===== config.mk =====
export PLATFORM = asap7
export DESIGN_NAME = regfile_z_nr1w_sb
export DESIGN_NICKNAME = d
export VERILOG_FILES = /design/src/rtl/regfile_pkg.sv /design/src/rtl/regfile_scoreboard.sv /design/src/rtl/regfile_z_nr1w_sb.sv
export SDC_FILE = /design/constraint.sdc
export NUM_CORES = 2
export LEC_CHECK = 0
export BUFFER_PORTS_ARGS = -buffer_cell BUFx2_ASAP7_75t_R
export CAP_MARGIN = 30
export CORE_AREA = 0.5 0.5 49.6 49.8
export CORNER = TC
export CTS_BUF_LIST = BUFx4_ASAP7_75t_R
export DETAILED_ROUTE_END_ITERATION = 7
export DIE_AREA = 0 0 50.1 50.3
export SYNTH_ARGS = -nofsm -noshare
export SYNTH_HDL_FRONTEND = slang
export SYNTH_SLANG_ARGS = --single-unit

===== constraint.sdc =====
# times in ps, capacitances in fF
create_clock -name clk -period 3190 [get_ports clk]
set_clock_uncertainty 20 [all_clocks]
set_input_delay 957 -clock clk [delete_from_list [all_inputs] [get_ports clk]]
set_output_delay 957 -clock clk [all_outputs]
set_load 0.5 [all_outputs]

===== src/rtl/regfile_pkg.sv =====
`default_nettype none
// +-----------------------------------------------------------------------+
// | regfile_pkg : shared width helpers and popcount for regfile_z_nr1w_sb  |
// | Rev 1.0                                                               |
// +-----------------------------------------------------------------------+
package regfile_pkg;

   // Widest busy vector popcount accepts; callers zero-extend into it.
   localparam int MAX_NREGS = 1024;

   function automatic int addr_width(input int nregs);
      return (nregs > 1) ? $clog2(nregs) : 1;
   endfunction

   function automatic int count_width(input int nregs);
      return $clog2(nregs + 1);
   endfunction

   function automatic int popcount(input logic [MAX_NREGS-1:0] v);
      int n;
      n = 0;
      for (int i = 0; i < MAX_NREGS; i++) begin
         n += int'(v[i]);
      end
      return n;
   endfunction

endpackage
`default_nettype wire


===== src/rtl/regfile_scoreboard.sv =====
`default_nettype none
// +-----------------------------------------------------------------------+
// | regfile_scoreboard : busy-bit array with set-over-clear and count      |
// | Rev 1.0                                                               |
// +-----------------------------------------------------------------------+
module regfile_scoreboard
   import regfile_pkg::*;
#(
   parameter int NREGS = 32,
   localparam int AW = addr_width(NREGS),
   localparam int CW = count_width(NREGS)
) (
   input  logic             clk,
   input  logic             rst_n,
   input  logic             clr_en_i,
   input  logic [AW-1:0]    clr_addr_i,
   input  logic             set_en_i,
   input  logic [AW-1:0]    set_addr_i,
   output logic [NREGS-1:0] busy_o,
   output logic [CW-1:0]    busy_count_o
);

   logic [NREGS-1:0]     busy_q, busy_d;
   logic [CW-1:0]        count_q, count_d;
   logic [MAX_NREGS-1:0] busy_ext;

   // Set is applied after clear so a new producer issued behind a retiring one wins.
   always_comb begin
      busy_d = busy_q;
      if (clr_en_i && (clr_addr_i != '0)) busy_d[clr_addr_i] = 1'b0;
      if (set_en_i && (set_addr_i != '0)) busy_d[set_addr_i] = 1'b1;
      busy_d[0] = 1'b0;
   end

   always_comb begin
      busy_ext = '0;
      busy_ext[NREGS-1:0] = busy_d;
      count_d = CW'(popcount(busy_ext));
   end

   always_ff @(posedge clk or negedge rst_n) begin
      if (!rst_n) begin
         busy_q  <= '0;
         count_q <= '0;
      end else begin
         busy_q  <= busy_d;
         count_q <= count_d;
      end
   end

   assign busy_o       = busy_q;
   assign busy_count_o = count_q;

endmodule
`default_nettype wire


===== src/rtl/regfile_z_nr1w_sb.sv =====
`default_nettype none
// +-----------------------------------------------------------------------+
// | regfile_z_nr1w_sb : zero-entry register file, NRD reads, 1 write,      |
// |                     busy-bit scoreboard and optional write bypass      |
// | Rev 1.0                                                               |
// +-----------------------------------------------------------------------+
module regfile_z_nr1w_sb
   import regfile_pkg::*;
#(
   parameter int NREGS  = 32,
   parameter int W      = 32,
   parameter int NRD    = 2,
   parameter int BYPASS = 0,
   localparam int AW = addr_width(NREGS),
   localparam int CW = count_width(NREGS)
) (
   input  logic              clk,
   input  logic              rst_n,
   input  logic              wen_i,
   input  logic [AW-1:0]     waddr_i,
   input  logic [W-1:0]      wdata_i,
   input  logic [NRD*AW-1:0] raddr_i,
   output logic [NRD*W-1:0]  rdata_o,
   output logic [NRD-1:0]    rbusy_o,
   input  logic              sb_set_i,
   input  logic [AW-1:0]     sb_addr_i,
   output logic [CW-1:0]     busy_count_o
);

   logic [W-1:0]     mem_q [1:NREGS-1];
   logic [NREGS-1:0] busy;

   always_ff @(posedge clk or negedge rst_n) begin
      if (!rst_n) begin
         for (int e = 1; e < NREGS; e++) mem_q[e] <= '0;
      end else if (wen_i && (waddr_i != '0)) begin
         mem_q[waddr_i] <= wdata_i;
      end
   end

   regfile_scoreboard #(.NREGS(NREGS)) u_sb (
      .clk          (clk),
      .rst_n        (rst_n),
      .clr_en_i     (wen_i),
      .clr_addr_i   (waddr_i),
      .set_en_i     (sb_set_i),
      .set_addr_i   (sb_addr_i),
      .busy_o       (busy),
      .busy_count_o (busy_count_o)
   );

   for (genvar i = 0; i < NRD; i++) begin : g_rd
      logic [AW-1:0] ra;
      logic          hit;
      assign ra  = raddr_i[i*AW +: AW];
      // Bypass is suppressed in reset so outputs read zero while rst_n is low.
      assign hit = (BYPASS != 0) && rst_n && wen_i && (waddr_i == ra) && (ra != '0);
      assign rdata_o[i*W +: W] = (ra == '0) ? '0 : (hit ? wdata_i : mem_q[ra]);
      assign rbusy_o[i]        = busy[ra] & ~hit;
   end

endmodule
`default_nettype wire

==> out/metrics.yaml <==
outcome:
  outcome: "finished, violations left"
  violations: "slew limit"
synth:
  syn_inst: 7195
  synth_area_per_cell_um2: 0.133
  synth_xor_xnor_area_share: 0.00100
  synth-simple-area-share: 0.208
  synth_top_area_share: 0.406
  yosysWarnings: 1
  synth_area_um2: 960
  synth_comb_area_leader: "compound AO/OA/AOI/OAI gates"
  synthAdderAreaFrac: 0.00532
  synth_seq_cells: 1028
  yosys-top-cells-area: "DFFASRHQNx1, AO21x1, NOR2x1, OA211x2, NAND2x1"
  ys_seq_area_frac: 0.406
  post-synth-top-area-cell: "DFFASRHQNx1"
  synth_cell_type_count: 34
  synth_compound_area_frac: 0.291
cts:
  ctsResizeCount: 0
  cts_made_buffers: 185
  cts_root_buf: "BUFx4"
  cts_max_level: 4
  clk_pin_slew_ps: 18
  clock-sinks: 1028
  ctsHoldBuffers: 0
  cts_setup_buffers: 0
  tritoncts: "built"
  clk_latency_ps: 142
  clock_path_buffers: 3
final_layout:
  drive_gt1_frac: 0.234
  layout.nets: 7990
  fin_util: 0.421
  finish.instance_area_um2: 1010
  diodes: 0
  area_growth_syn_to_layout_pct: 5.72
die:
  die-area_um2: 2520
  rows: 182
  die_h_um: 50.3
  coreArea_um2: 2410
  start_util: 0.398
  fp.dieW_um: 50.1
  io_pins: 128
power_and_ir_drop:
  total_power_mw: 1.42
  max-vdd-ir-drop_mv: 1.59
  leakagePower_nw: 620
  p_per_area_nw_per_um2: 1400
sta:
  period_minus_slack_ps: 2533
  slew_violations: 170
  hold_viol: 0
  setup_tns_ps: 0
  setup_viol: 0
  tightest_slew_ps: 372
  rsz0062_at_grt: "no"
  holdWs_ps: 42.3
  fmax_ghz: 0.395
  maxSlewHeadroom: -0.161
  fin_crit_sh: 0.794
critical_path:
  cp-start-kind: "input pin"
  crit_type: "input pin to output pin"
  cp_max_fo: 100
  cp.required_ps: 2213
  endpoint_kind: "output pin"
  crit_arrival_ps: 1556
global_route:
  overflow: 0
  grt_max_degree: 142
  grt_pass1_vias: 62900
  track_usage: 0.138
  grt_pass1_wl_mm: 41.7
drt:
  postRouteAntennaNets: 0
  drt_iter0_drc: 2373
  avgRoutedWirePerCell_um: 3.52
  via_per_inst: 8.79
  dr.pass1.iters: 8
  drc: 0
  num_vias: 74700
  totalWireLength_mm: 30.0
place:
  gp_congestion: 0.579
  io_buffers: 126
  dp_hpwl_mm: 15.9
  placedInstanceArea_um2: 980
min_path:
  min_path_type: "flip-flop to flip-flop"
flow_run:
  max-cap-violations: 0
==> where the power goes <==
group | switching, mW | internal [mW] | total, mW
combinational | 0.262 | 0.270 | 0.532
sequential | 0.0910 | 0.478 | 0.569
clock | 0.150 | 0.164 | 0.314
total | 0.503 | 0.912 | 1.42
==> layout by cell type (no fill, tap or decap), types with 18 or more instances in the layout <==
| cell | n |
|---|---|
| AO21x1 | 1155 |
| NOR2x1 | 1126 |
| DFFASRHQNx1 | 1028 |
| TIEHIx1 | 1028 |
| NAND2x1 | 804 |
| OA211x2 | 793 |
| INVx1 | 590 |
| OA21x2 | 300 |
| BUFx4 | 293 |
| OR4x1 | 136 |
| AO221x1 | 132 |
| BUFx2 | 117 |
| AND3x1 | 105 |
| BUFx3 | 76 |
| OA221x2 | 66 |
| AO31x2 | 66 |
| BUFx6f | 33 |
| OR2x2 | 32 |
| INVx2 | 30 |
| FAx1 | 25 |
| AND2x2 | 22 |
| OA22x2 | 18 |
==> cell usage after synthesis <==
master	n
AO21x1	1155
NOR2x1	1126
DFFASRHQNx1	1028
NAND2x1	804
OA211x2	793
INVx1	595
BUFx2	571
OA21x2	300
OR4x1	136
AO221x1	132
BUFx3	132
AND3x1	105
AO31x2	66
OA221x2	66
OR2x2	32
FAx1	25
AND2x2	22
BUFx4f	18
OA22x2	18
OAI22x1	14
AND4x1	12
BUFx12f	10
BUFx6f	10
AND5x1	5
OR3x1	4
XNOR2x2	4
INVx2	3
INVx3	2
XOR2x2	2
AND2x4	1
NAND3x1	1
NOR2x2	1
TIEHIx1	1
TIELOx1	1
==> layout make-up <==
type,instances,area [µm²]
tie cells,1029,45.0
well taps,456,13.3
clock buffers,291,29.7
multi-input cells,4824,484
inverters,600,26.5
fillers,12000,1390
clock inverters,35,2.22
flip-flops and latches,1028,390
repair buffers,241,23.9
==> worst paths after layout <==
path                            cells after the start  slack, ps              endpoint       startpoint
worst min register to register                      1         42       u_sb.busy_o[10]  u_sb.busy_o[10]
worst min-delay path                                1         42       u_sb.busy_o[10]  u_sb.busy_o[10]
min in group asynchronous                           1        814            mem_q[359]            rst_n
worst max register to register                     15       2365  u_sb.busy_count_o[2]   u_sb.busy_o[3]
worst max-delay path                                8        657           rdata_o[59]       raddr_i[5]
max in group asynchronous                           5       1768            mem_q[505]            rst_n
==> kinds of logic (layout without fill, tap and decap cells) <==
kind of cell    Yosys count  count (layout)
compound gates         2544            2544
buf+inv                1341            1167
other cells               2            1029
fa+ha+maj                25              25
flops                  1028            1028
simple gates           2249            2249
xor+xnor                  6               6
==> worst max-delay path, cell delays in order <==
cell and delay [ps]:
BUFx8 30, BUFx6f 74, BUFx6f 67, OA211x2 93
OA21x2 27, OR4x1 38, AO31x2 23, BUFx2 19
==> per-stage QoR <==
stage	cells	worst slack [ps]
3_3_place_gp	8171	684
2_1_floorplan	8222	1045
3_5_place_dp	8171	687
6_report	8504	657
4_1_cts	8497	687
5_1_grt	8504	656
==> per-layer routing <==
layer / vias up / GRT usage / routed length, µm
M2: 42800 / 0.328 / 10300
M1: 25000 / - / -
M3: 6374 / 0.279 / 14400
M7: - / 0 / 0
M5: 10 / 0.0243 / 772
M4: 610 / 0.0461 / 4480
M6: 0 / 0 / 6
==> state kept, by name, summed over array words and instances, names as in the netlist <==
signal	count
u_sb.busy_count_o	5
mem_q	992
u_sb.busy_o	31
No activity file was read; power rests on OpenSTA's default activity.
